File: config.mk
export PLATFORM = ihp-sg13g2
export DESIGN_NAME = dff_rr_write_arbiter_flat
export DESIGN_NICKNAME = d
export VERILOG_FILES = /design/src/rtl/dff_rr_write_arbiter_if.sv /design/src/rtl/dff_rr_write_arbiter.sv /design/src/flat_wrapper.sv
export SDC_FILE = /design/constraint.sdc
export NUM_CORES = 1
export LEC_CHECK = 0
export BUFFER_PORTS_ARGS = -buffer_cell sg13g2_buf_2
export CAP_MARGIN = 0
export CORE_MARGIN = 20
export CORE_UTILIZATION = 43
export DETAILED_ROUTE_END_ITERATION = 16
export GPL_TIMING_DRIVEN = 0
export PLACE_DENSITY_LB_ADDON = 0.15
export SYNTH_ARGS = -nofsm -noshare
export SYNTH_HDL_FRONTEND = slang
export SYNTH_SLANG_ARGS = --single-unit
File: constraint.sdc
create_clock -name clk -period 1 [get_ports clk]
set_input_delay 0.2 -clock clk [delete_from_list [all_inputs] [get_ports clk]]
set_output_delay 0.2 -clock clk [all_outputs]
set_load 0.03 [all_outputs]
File: src/rtl/dff_rr_write_arbiter_if.sv
// Requester-side bus of the round-robin write arbiter: requests, data, clear and the
// acknowledge/status returned by the arbiter, plus the FSM state and pointer for observation.
interface dff_rr_write_arbiter_if #(
  parameter int N     = 4,
  parameter int WIDTH = 8,
  parameter int IDW   = 2
);
  // Handshake: a requester holds req[i] high with stable wdata until it sees ack[i] for
  // one cycle, then drops req[i]; a req still high after the ack cycle is a new request.
  logic [N-1:0]       req;
  logic [N*WIDTH-1:0] wdata;
  logic               clr;
  logic [N-1:0]       ack;
  logic [WIDTH-1:0]   dout;
  logic [IDW-1:0]     grant_id;
  logic               busy;
  logic [0:0]         state;
  logic [IDW-1:0]     ptr;

  modport master (
    output req, wdata, clr,
    input  ack, dout, grant_id, busy, state, ptr
  );

  modport slave (
    input  req, wdata, clr,
    output ack, dout, grant_id, busy, state, ptr
  );
endinterface

File: src/rtl/dff_rr_write_arbiter.sv
// Round-robin arbiter granting one of N requesters per two cycles write access to a
// shared WIDTH-bit register, held in a reset-able D flip-flop storage element.
module dff_rr_write_store #(
  parameter int WIDTH = 8
) (
  input  logic             clk,
  input  logic             rst,
  input  logic             clr,
  input  logic             load,
  input  logic [WIDTH-1:0] d,
  output logic [WIDTH-1:0] q
);
  // clr wins over load; the arbiter never asserts both together.
  always_ff @(posedge clk) begin
    if (rst)       q <= '0;
    else if (clr)  q <= '0;
    else if (load) q <= d;
  end
endmodule

module dff_rr_write_arbiter #(
  parameter int N     = 4,
  parameter int WIDTH = 8,
  parameter int IDW   = 2
) (
  input  logic                   clk,
  input  logic                   rst,
  dff_rr_write_arbiter_if.slave  bus
);
  localparam logic [0:0] ST_IDLE = 1'b0;
  localparam logic [0:0] ST_ACK  = 1'b1;

  logic [0:0]       state;
  logic [IDW-1:0]   ptr;
  logic [IDW-1:0]   grant_id;
  logic [N-1:0]     ack;
  logic [WIDTH-1:0] dout;

  logic             found;
  logic [IDW-1:0]   win;
  logic [IDW-1:0]   next_ptr;
  logic [N-1:0]     win_onehot;
  logic [WIDTH-1:0] win_data;
  logic             do_grant;
  logic             do_clr;

  // Search ptr, ptr+1, ... wrapping mod N; the first set request wins.
  always_comb begin
    found = 1'b0;
    win   = '0;
    for (int k = 0; k < N; k++) begin
      int idx;
      idx = int'(ptr) + k;
      if (idx >= N) idx = idx - N;
      if (!found && bus.req[idx]) begin
        found = 1'b1;
        win   = IDW'(idx);
      end
    end
  end

  always_comb begin
    win_onehot = '0;
    win_data   = '0;
    for (int i = 0; i < N; i++) begin
      if (IDW'(i) == win) begin
        win_onehot[i] = 1'b1;
        win_data      = bus.wdata[i*WIDTH +: WIDTH];
      end
    end
  end

  assign next_ptr = (int'(win) == N - 1) ? '0 : win + IDW'(1);

  // Clear has priority over a grant in IDLE; in ACK it only zeroes the register.
  assign do_clr   = bus.clr;
  assign do_grant = (state == ST_IDLE) && !bus.clr && found;

  always_ff @(posedge clk) begin
    if (rst) begin
      state    <= ST_IDLE;
      ptr      <= '0;
      grant_id <= '0;
      ack      <= '0;
    end else begin
      case (state)
        ST_IDLE: begin
          ack <= '0;
          if (do_grant) begin
            ack      <= win_onehot;
            grant_id <= win;
            ptr      <= next_ptr;
            state    <= ST_ACK;
          end
        end
        ST_ACK: begin
          ack   <= '0;
          state <= ST_IDLE;
        end
        default: begin
          ack   <= '0;
          state <= ST_IDLE;
        end
      endcase
    end
  end

  dff_rr_write_store #(.WIDTH(WIDTH)) u_store (
    .clk  (clk),
    .rst  (rst),
    .clr  (do_clr),
    .load (do_grant),
    .d    (win_data),
    .q    (dout)
  );

  assign bus.ack      = ack;
  assign bus.dout     = dout;
  assign bus.grant_id = grant_id;
  assign bus.busy     = (state == ST_ACK);
  assign bus.state    = state;
  assign bus.ptr      = ptr;
endmodule
File: src/flat_wrapper.sv
// flat-port wrapper written by rule: the top's interface ports become plain ports
module dff_rr_write_arbiter_flat 
#(
  parameter int N     = 4,
  parameter int WIDTH = 8,
  parameter int IDW   = 2
)
  (clk, rst, bus_req, bus_wdata, bus_clr, bus_ack, bus_dout, bus_grant_id, bus_busy, bus_state, bus_ptr);
  dff_rr_write_arbiter_if #(.N(N), .WIDTH(WIDTH), .IDW(IDW)) bus_i ();
  input  logic clk;
  input  logic rst;
  input wire logic [$bits(bus_i.req)-1:0] bus_req;
  input wire logic [$bits(bus_i.wdata)-1:0] bus_wdata;
  input wire logic [$bits(bus_i.clr)-1:0] bus_clr;
  output wire logic [$bits(bus_i.ack)-1:0] bus_ack;
  output wire logic [$bits(bus_i.dout)-1:0] bus_dout;
  output wire logic [$bits(bus_i.grant_id)-1:0] bus_grant_id;
  output wire logic [$bits(bus_i.busy)-1:0] bus_busy;
  output wire logic [$bits(bus_i.state)-1:0] bus_state;
  output wire logic [$bits(bus_i.ptr)-1:0] bus_ptr;
  assign bus_i.req = bus_req;
  assign bus_i.wdata = bus_wdata;
  assign bus_i.clr = bus_clr;
  assign bus_ack = bus_i.ack;
  assign bus_dout = bus_i.dout;
  assign bus_grant_id = bus_i.grant_id;
  assign bus_busy = bus_i.busy;
  assign bus_state = bus_i.state;
  assign bus_ptr = bus_i.ptr;
  dff_rr_write_arbiter #(.N(N), .WIDTH(WIDTH), .IDW(IDW)) u_core (.clk(clk), .rst(rst), .bus(bus_i));
endmodule
==> impl_metrics.json, run 1 <==
{
  "slew_viol_final": 0,
  "synth_simple_gate_area_share_pct": 21.1,
  "numCtsBuffers": 5,
  "holdCritPathClass": "input port to register",
  "nWellTaps": 0,
  "synth.area.top_cells": "dfrbpq_1 44%, a22oi_1 8.5%, and2_1 7.6%",
  "clk_latency_ns": 0.20,
  "core_um2": 4010,
  "finalNetCount": 256,
  "io_pins": 57,
  "cp_top_family": "simple AND/OR/NAND/NOR gates",
  "power_density_nw_per_um2": 607,
  "crit_chain": "nand2b_1, a21oi_2, or3_1, buf_8, buf_16, buf_1, buf_8, nor4_2",
  "start_util_pct": 47.6,
  "drive_gt1_share_pct": 42.2,
  "wl_per_cell_um": 25.5,
  "period_minus_slack_ns": 1.15,
  "cts-root-buf": "buf_2",
  "yosys.area.top_type_share_pct": 43.7,
  "num_vias": 1192,
  "die_w_um": 107,
  "violations": "negative setup slack",
  "worst_pin_slew_ns": 0.373,
  "drv_fanout": 0,
  "p_leak_nw": 91.2,
  "slowest_stage": "dfrbpq_2",
  "cap_violations": 0,
  "cp_common_cell": "buf_8",
  "hpwl_um": 4280,
  "yosys.area.top_type": "dfrbpq_1",
  "setup_slack_ns": -0.149,
  "final_cells": 218,
  "clock-sinks": 17,
  "fmax_mhz": 870,
  "period_share_pct": 115,
  "ir_worst_vdd_uv": 4160,
  "synth_compound_area_share_pct": 25.5,
  "cts_tree": "built",
  "synth_seq_cells": 17,
  "syn_area_um2": 1910,
  "mostFrequentLayoutCells": "68 x buf_2, 17 x tiehi",
  "synth_comb_area_leader": "compound AO/OA/AOI/OAI gates",
  "tns_ns": -1.42,
  "syn_inst": 116,
  "finalPower_mw": 1.75,
  "antenna_found_initial": 0,
  "fp-row-count": 16,
  "rsz0062_at_grt": "yes",
  "max_stage_delay_ns": 0.23,
  "viasPerCell": 5.47,
  "placed_area_um2": 2560,
  "first_pass_iters": 4,
  "grt_overflow_total": 0,
  "yosysSeqAreaShare_pct": 43.7,
  "synth_mux_area_share_pct": 0,
  "clkTransAtPathRegs_ns": 0.07,
  "ys_types": 24,
  "drc": 0,
  "hold_buffers": 0,
  "drtIter0Drc": 62,
  "layout_commonest_cell": "buf_2",
  "path_class": "register to register",
  "diodes": 0,
  "finalClockSkew_ns": 0.0124,
  "worstPathBufferInverterCount": 4,
  "hold_violations": 0,
  "die_h_um": 107,
  "worst_setup_path_start_kind": "register",
  "synthXorXnorAreaFrac_pct": 0.762,
  "cts_max_level": 2,
  "cp.arrival_ns": 1.20,
  "grt_max_degree": 9,
  "cts.path.max_buffers": 2,
  "syn_to_final_growth_pct": 51.4,
  "slew_headroom_pct": 85.1,
  "finalWeightedCongestion": 0.572,
  "outcome": "finished with violations",
  "setup_violations": 16,
  "required_ns": 1.05,
  "dieArea_um2": 11400,
  "design_area_um2": 2880,
  "syn_avg_cell_area_um2": 16.4,
  "grt_pass1_wl_um": 8210,
  "io_buffers": 56,
  "dp.cells": 192,
  "detail-route-antenna-nets": 0,
  "yosysWarningCount": 1,
  "cp_max_fo": 7,
  "grt_pass1_vias": 1209,
  "worstSetupEndpointType": "register",
  "finalWirelength_um": 5570,
  "grtUsageTotal_pct": 7.08
}
[power by group]
group | internal, mW | switching [mW] | total (mW)
Clock | 0.109 | 0.167 | 0.276
Combinational | 0.253 | 0.243 | 0.496
Sequential | 0.964 | 0.0163 | 0.981
Total | 1.33 | 0.426 | 1.75
[flip-flops by register name, summed over array words and instances (netlist names)]
register             count
u_core.u_store.q         8
u_core.bus.ack           4
u_core.bus.grant_id      2
u_core.bus.ptr           2
u_core.bus.busy          1
[layout make-up]
cell class | instances | area, µm²
multi-input cells | 86 | 938
clock inverters | 3 | 16.3
tie cells | 17 | 123
plain buffers | 7 | 132
repair buffers | 79 | 771
fillers | 193 | 1120
clock buffers | 5 | 45.4
flip-flops and latches | 17 | 836
inverters | 4 | 21.8
[worst register-to-register path, stage delays in order (launching register included)]
cell	delay, ns
dfrbpq_2	0.23
nand2b_1	0.09
a21oi_2	0.08
or3_1	0.18
buf_8	0.09
buf_16	0.07
buf_1	0.07
buf_8	0.08
nor4_2	0.12
[synthesized netlist by cell type, drive strengths merged]
cell type   n
inv         4
nor3        2
nand2b      4
buf         8
or4         1
o21ai      12
a21oi       9
xnor2       1
and2       16
tiehi       1
nand2       6
nor2        5
or3         2
a22oi      15
dfrbpq     17
nor4        3
and3        2
a221oi      8
[cell families after synthesis]
family,count (synthesis)
AOI/OAI and AO/OA,44
and+or+nand+nor,41
DFF,17
buffers and inverters,12
xor gates and xnor gates,1
other,1
[per-stage QoR]
| step | hold WS (ns) | worst slack (ns) | utilization [%] |
|---|---|---|---|
| final | 0.192 | -0.149 | 72.0 |
| after global routing | 0.170 | -0.230 | 72.0 |
| after CTS | 0.180 | -0.132 | 69.5 |
| after detailed placement | 0.292 | -0.373 | 63.9 |
| after global placement | 0.287 | -0.163 | 63.2 |
| after floorplan | 0.253 | -0.0247 | - |
[worst paths after layout]
kind	start	end	slack (ns)	depth (start not counted)
max reg2reg	u_core.bus.ptr[1]	u_core.bus.ack[1]	-0.15	8
min reg2reg	u_core.bus.grant_id[0]	u_core.bus.grant_id[0]	0.31	2
max	u_core.bus.ptr[1]	u_core.bus.ack[1]	-0.15	8
min	rst	u_core.bus.grant_id[1]	0.19	2
[routing by layer]
metal   global-route usage, %  wire (µm)
Metal5                      0          0
Metal4                      0        157
Metal2                   19.4       3090
Metal3                   10.1       2320
[what timing repair did]
action                                 in CTS  in global routing
pin swaps                                  19                 15
setup buffers                              12                  7
gates resized for setup                     9                 11
setup endpoints to repair                  12                 16
endpoints found under the hold margin       0                  0
No activity file was read; power rests on OpenSTA's default activity.
==> run 2: changes to the inputs <==
- ABC_AREA: default -> 1
- CORE_UTILIZATION: 43 -> 45
==> run 2 against run 1 <==
Effect of this change:
- the flow still finishes with violations (negative setup slack)
- total power is 100% higher
- register-to-register slack got worse by 0.37 ns
- die area grew 8.0%
- combinational power grew to 4.3 times the previous value
- clock-buffer cell count did not move
- synthesized cell count is 57% higher
- cell count is 33% higher
- cell area up 24%
- critical path type unchanged
- critical endpoint is now u_core.u_store.q[5]
- largest cell class unchanged
==> impl_metrics.json, run 2 <==
{
  "numCtsBuffers": 5,
  "p_leak_nw": 106,
  "min_delay_path_depth": 2,
  "fp-row-count": 18,
  "cp.arrival_ns": 1.58,
  "wl_per_cell_um": 22.6,
  "syn_inst": 182,
  "holdCritPathClass": "input port to register",
  "syn_area_um2": 2250,
  "path_class": "register to register",
  "power_switching_mw": 1.23,
  "yosys.area.top_type": "dfrbpq_1",
  "layout_commonest_cell": "buf_2",
  "multi_input_area_um2": 1330,
  "start_util_pct": 46.9,
  "regToRegStartpoint": "u_core.bus.ptr[0]",
  "first_pass_iters": 4,
  "detail-route-antenna-nets": 0,
  "worstPathBufferInverterCount": 4,
  "grt_overflow_total": 0,
  "setup_violations": 17,
  "synth.area.top_cells": "dfrbpq_1 37%, nand2_1 14%, nand3_1 12%",
  "worst_setup_path_start_kind": "register",
  "cp_max_fo": 8,
  "slew_viol_final": 0,
  "yosysWarningCount": 1,
  "core_um2": 4800,
  "grt_pass1_vias": 1477,
  "hold_start": "rst",
  "cts_tree": "built",
  "clk_latency_ns": 0.19,
  "hold_buffers": 0,
  "fillers": 225,
  "grt_pass1_wl_um": 9890,
  "nWellTaps": 0,
  "synth_common_cells": "43 x nand2_1, 31 x nand3_1, 21 x nor2_1, 17 x a21oi_1, 17 x dfrbpq_1",
  "dp_slack_ns": -0.842,
  "largest_reg_flops": 8,
  "worst_pin_slew_ns": 0.417,
  "synth_flop_cell": "dfrbpq_1",
  "reg2reg_to": "u_core.u_store.q[5]",
  "hpwl_um": 4760,
  "num_vias": 1529,
  "cp_top_family": "simple AND/OR/NAND/NOR gates",
  "seqPwrFrac_pct": 30.1,
  "cts_max_level": 2,
  "required_ns": 1.06,
  "worstHoldEndpoint": "u_core.bus.ptr[0]",
  "mostFrequentLayoutCells": "61 x buf_2, 31 x nand2_1, 31 x nand3_1",
  "cts.path.max_buffers": 2,
  "cts-root-buf": "buf_4",
  "power_density_nw_per_um2": 991,
  "ir_worst_vdd_uv": 16500,
  "yosysSeqAreaShare_pct": 37.0,
  "yosysMostFrequentCell": "nand2_1",
  "crit_chain": "buf_16, buf_16, xnor2_1, nor2_2, o21ai_1, nand2_1, nor2b_2, buf_8, buf_16, nand3_1, nor2b_1, a21oi_2",
  "drc": 0,
  "io_pins": 57,
  "regArea_um2": 835,
  "top_regs": "u_core.u_store.q: 8 flops, u_core.bus.ack: 4 flops",
  "cp.depth": 12,
  "cp_common_cell": "buf_16",
  "drive_gt1_share_pct": 42.1,
  "yosys.area.top_type_share_pct": 37.0,
  "viasPerCell": 5.27,
  "hold-worst-slack_ns": 0.154,
  "die_h_um": 111,
  "worstSetupEndpointType": "register",
  "placed_area_um2": 2960,
  "diodes": 0,
  "synth_seq_cells": 17,
  "drv_fanout": 0,
  "ys_types": 22,
  "design_area_um2": 3580,
  "drtIter0Drc": 120,
  "hold_violations": 0,
  "finalWeightedCongestion": 0.540,
  "outcome": "finished with violations",
  "grt_max_degree": 9,
  "dieArea_um2": 12300,
  "max_stage_delay_ns": 0.23,
  "slew_headroom_pct": 83.4,
  "violations": "negative setup slack",
  "finalClockSkew_ns": 0.00407,
  "die_w_um": 111,
  "pwr-share-comb_pct": 59.8,
  "finalNetCount": 328,
  "power.internal_mw": 2.32,
  "setup_slack_ns": -0.517,
  "grtUsageTotal_pct": 7.35,
  "ff2ff_path_depth": 12,
  "period_minus_slack_ns": 1.52,
  "regMostFlops": "u_core.u_store.q",
  "io_buffers": 56,
  "slowest_stage": "dfrbpq_2",
  "period_share_pct": 152,
  "fmax_mhz": 659,
  "clock-sinks": 17,
  "syn_to_final_growth_pct": 59.0,
  "power_frac_clock_pct": 10.1,
  "syn_avg_cell_area_um2": 12.4,
  "cap_violations": 0,
  "clkTransAtPathRegs_ns": 0.04,
  "r2r_setup_slack_ns": -0.52,
  "rsz0062_at_grt": "yes",
  "finalWirelength_um": 6550,
  "p_sw_share_pct": 34.7,
  "antenna_found_initial": 0
}
==> run 2: worst reg2reg max path, delay by kind of cell, from the launching register on <==
kind	cells	stage delay, ns
AOI/OAI and AO/OA	2	0.21
xor gates and xnor gates	1	0.17
buffers and inverters	4	0.34
DFF	1	0.23
and+or+nand+nor	5	0.44
==> run 2: timing repair <==
action                                  in CTS  in global routing
pin swaps                                   20                 16
endpoints found under the hold margin        0                  0
resized for setup                           53                 15
setup buffers                               15                  6
endpoints found under the setup margin      17                 17
==> run 2: worst max-delay path by stage <==
| stage | from | endpoint | slack [ns] |
|---|---|---|---|
| after CTS | u_core.bus.ptr[0] | u_core.u_store.q[6] | -0.42 |
| after detailed placement | u_core.bus.ptr[0] | u_core.u_store.q[6] | -0.84 |
| final | u_core.bus.ptr[0] | u_core.u_store.q[5] | -0.52 |
| after global placement | u_core.bus.ptr[0] | u_core.u_store.q[0] | -0.45 |
| after global routing | u_core.bus.ptr[0] | u_core.u_store.q[0] | -0.59 |
| after floorplan | u_core.bus.ptr[0] | u_core.u_store.q[2] | -0.30 |
==> run 2: kinds of logic (layout without fill, tap and decap cells) <==
| family | count (synthesis) | in the layout | synth area share [%] |
|---|---|---|---|
| compound gates | 31 | 31 | 13.0 |
| simple gates | 109 | 109 | 39.1 |
| flops | 17 | 17 | 37.0 |
| other cells | 1 | 17 | 0.322 |
| buf+inv | 22 | 114 | 9.34 |
| xor+xnor | 2 | 2 | 1.29 |
==> run 2: final cells by class <==
type                    instances  area share (%)
multi-input cells             142            37.2
flip-flops and latches         17            23.3
repair buffers                 84            27.2
tie cells                      17            3.44
inverters                      14            2.23
clock buffers                   5            2.03
clock inverters                 3           0.456
plain buffers                   8            4.15
==> run 2: per-layer routing <==
layer | up-vias | global-route usage [%] | wire (µm)
Metal5 | - | 0 | 0
Metal2 | 672 | 20.6 | 3640
Metal3 | 49 | 10.2 | 2580
Metal4 | 0 | 0 | 321
Metal1 | 808 | - | -
==> run 2: power groups by stage <==
stage               Clock [mW]  Sequential, mW  Combinational, mW
global placement             0            1.08               1.26
floorplan                    0            1.15              0.872
detailed placement           0            1.08               1.33
finish                   0.358            1.07               2.13
CTS                      0.367            1.07               1.93
global route             0.392            1.08               2.27
==> run 2: through the flow <==
stage | util (%) | total power [mW] | cells | setup TNS [ns]
final | 74.6 | 3.55 | 290 | -7.23
after CTS | 72.3 | 3.36 | 285 | -5.77
after global routing | 74.6 | 3.74 | 290 | -8.52
after global placement | 60.4 | 2.34 | 254 | -5.80
after floorplan | - | 2.02 | 198 | -3.73
after detailed placement | 61.8 | 2.41 | 263 | -11.83
==> run 3: changes to the inputs <==
- CELL_PAD_IN_SITES_DETAIL_PLACEMENT: default -> 1
- CELL_PAD_IN_SITES_GLOBAL_PLACEMENT: default -> 2
- CORE_ASPECT_RATIO: default -> 1.4
- CORE_UTILIZATION: 45 -> 25
==> run 3 against run 2 <==
Effect of this change:
- the flow still finishes with violations (negative setup slack)
- critical endpoint is now u_core.u_store.q[4]
- clock skew is 0.0017 ns higher
- setup slack lost 0.046 ns
- largest power group unchanged
- maximum frequency decreased by 2.9%
==> impl_metrics.json, run 3 (same netlist as run 2, synthesis figures left out) <==
{
  "drv_fanout": 0,
  "p_leak_nw": 306,
  "cp_max_fo": 7,
  "die_w_um": 120,
  "largest_reg_flops": 8,
  "grtUsageTotal_pct": 5.66,
  "hold_buffers": 0,
  "violations": "negative setup slack",
  "period_share_pct": 156,
  "cts-root-buf": "buf_4",
  "numCtsBuffers": 5,
  "io_pins": 57,
  "layout_commonest_cell": "buf_2",
  "clock-sinks": 17,
  "final_cells": 305,
  "ir_worst_vdd_uv": 11700,
  "cts_max_level": 2,
  "drc": 0,
  "diodes": 0,
  "io_buffers": 56,
  "first_pass_iters": 4,
  "worst_pin_slew_ns": 0.411,
  "grt_pass1_vias": 1624,
  "design_area_um2": 3820,
  "holdCritPathClass": "input port to register",
  "hpwl_um": 5790,
  "drive_gt1_share_pct": 45.2,
  "drtIter0Drc": 74,
  "grt_max_degree": 9,
  "required_ns": 1.07,
  "nWellTaps": 0,
  "cts.path.max_buffers": 2,
  "top_regs": "u_core.u_store.q: 8 flops, u_core.bus.ack: 4 flops",
  "wl_per_cell_um": 24.6,
  "dr_wl_metal3_um": 2830,
  "worstSetupEndpointType": "register",
  "clk_latency_ns": 0.19,
  "hold-worst-slack_ns": 0.162,
  "wirelength_metal2_um": 4580,
  "regMostFlops": "u_core.u_store.q",
  "power_density_nw_per_um2": 1020,
  "hold_violations": 0,
  "period_minus_slack_ns": 1.56,
  "syn_to_final_growth_pct": 69.5,
  "setup_violations": 17,
  "start_util_pct": 25.8,
  "finalNetCount": 343,
  "placed_area_um2": 2960,
  "slew_viol_final": 0,
  "cap_violations": 0,
  "slew_headroom_pct": 83.6,
  "setup_slack_ns": -0.563,
  "finalClockSkew_ns": 0.00575,
  "dieArea_um2": 18300,
  "path_class": "register to register",
  "core_um2": 8730,
  "cts_tree": "built",
  "finalWeightedCongestion": 0.523,
  "tns_ns": -8.22,
  "finalPower_mw": 3.89,
  "cp.arrival_ns": 1.63,
  "fillers": 677,
  "clkTransAtPathRegs_ns": 0.04,
  "num_vias": 1537,
  "die_h_um": 152,
  "mostFrequentLayoutCells": "64 x buf_2, 31 x nand3_1, 25 x nand2_1, 25 x buf_1, 20 x nand2_2",
  "detail-route-antenna-nets": 0,
  "viasPerCell": 5.04,
  "rsz0062_at_grt": "yes",
  "grt_overflow_total": 0,
  "fmax_mhz": 640,
  "fp-row-count": 29,
  "dp.cells": 263,
  "worst_setup_path_start_kind": "register",
  "outcome": "finished with violations",
  "antenna_found_initial": 0,
  "wl_metal4_um": 94,
  "finalWirelength_um": 7500,
  "grt_pass1_wl_um": 11200
}
run 3: changes by cell type in the layout (fill, tap and decap cells not counted), moves of 3 or more:
cell	before	now
nand2_2	14	20
nor2_1	12	9
nand2_1	31	25
buf_2	61	64
buf_1	14	25
nor2_2	9	12
run 3: worst max-delay path, cell delays in order (launching register included):
cell      delay (ns)
dfrbpq_2        0.22
buf_16          0.09
buf_16          0.06
buf_1           0.07
xor2_1          0.11
buf_1           0.10
nand2_2         0.06
nand3_1         0.06
nand2_1         0.07
nand2_2         0.04
nand2_2         0.08
buf_1           0.08
buf_2           0.07
nor2_2          0.10
buf_1           0.10
a21oi_1         0.06
a21oi_1         0.07
run 3: cell type report:
type / count / area (µm²) / share of cell area, %
sequential: 17 / 835 / 21.9
clock buffer: 5 / 72.6 / 1.90
multi-input combinational: 142 / 1370 / 35.9
tie: 17 / 123 / 3.23
buffer: 7 / 125 / 3.28
inverter: 14 / 83.5 / 2.19
clock inverter: 3 / 16.3 / 0.428
timing repair buffer: 100 / 1190 / 31.2
run 3: power breakdown:
part           internal, mW  switching [mW]  total (mW)
clock                 0.193           0.179       0.372
combinational          1.30            1.15        2.45
sequential             1.03          0.0392        1.07
run 3: worst paths after layout:
check	start	to	slack, ns	cells after the start
worst min register to register	u_core.bus.grant_id[0]	u_core.bus.grant_id[0]	0.33	2
worst max-delay path	u_core.bus.ptr[0]	u_core.u_store.q[4]	-0.56	16
worst min-delay path	rst	u_core.bus.ptr[0]	0.16	2
worst max register to register	u_core.bus.ptr[0]	u_core.u_store.q[4]	-0.56	16
run 3: metrics by stage:
step	util [%]	worst slack, ns
after detailed placement	33.9	-0.989
after global placement	33.2	-0.592
after floorplan	-	-0.302
final	43.7	-0.563
after global routing	43.7	-0.699
after CTS	41.1	-0.525
run 3: repair_timing:
item                                   CTS  global route
endpoints found under the hold margin    0             0
cloned                                   0             0
resized for setup                       64            25
pin swaps                               20            17
setup endpoints to repair               17            17
setup buffers                           21            17
run 3: routing by layer:
metal	track usage [%]	vias up	share of wire, %
Metal2	15.6	677	61
Metal5	0	-	0
Metal3	7.92	19	38
Metal4	0	0	1.3
Metal1	-	841	-
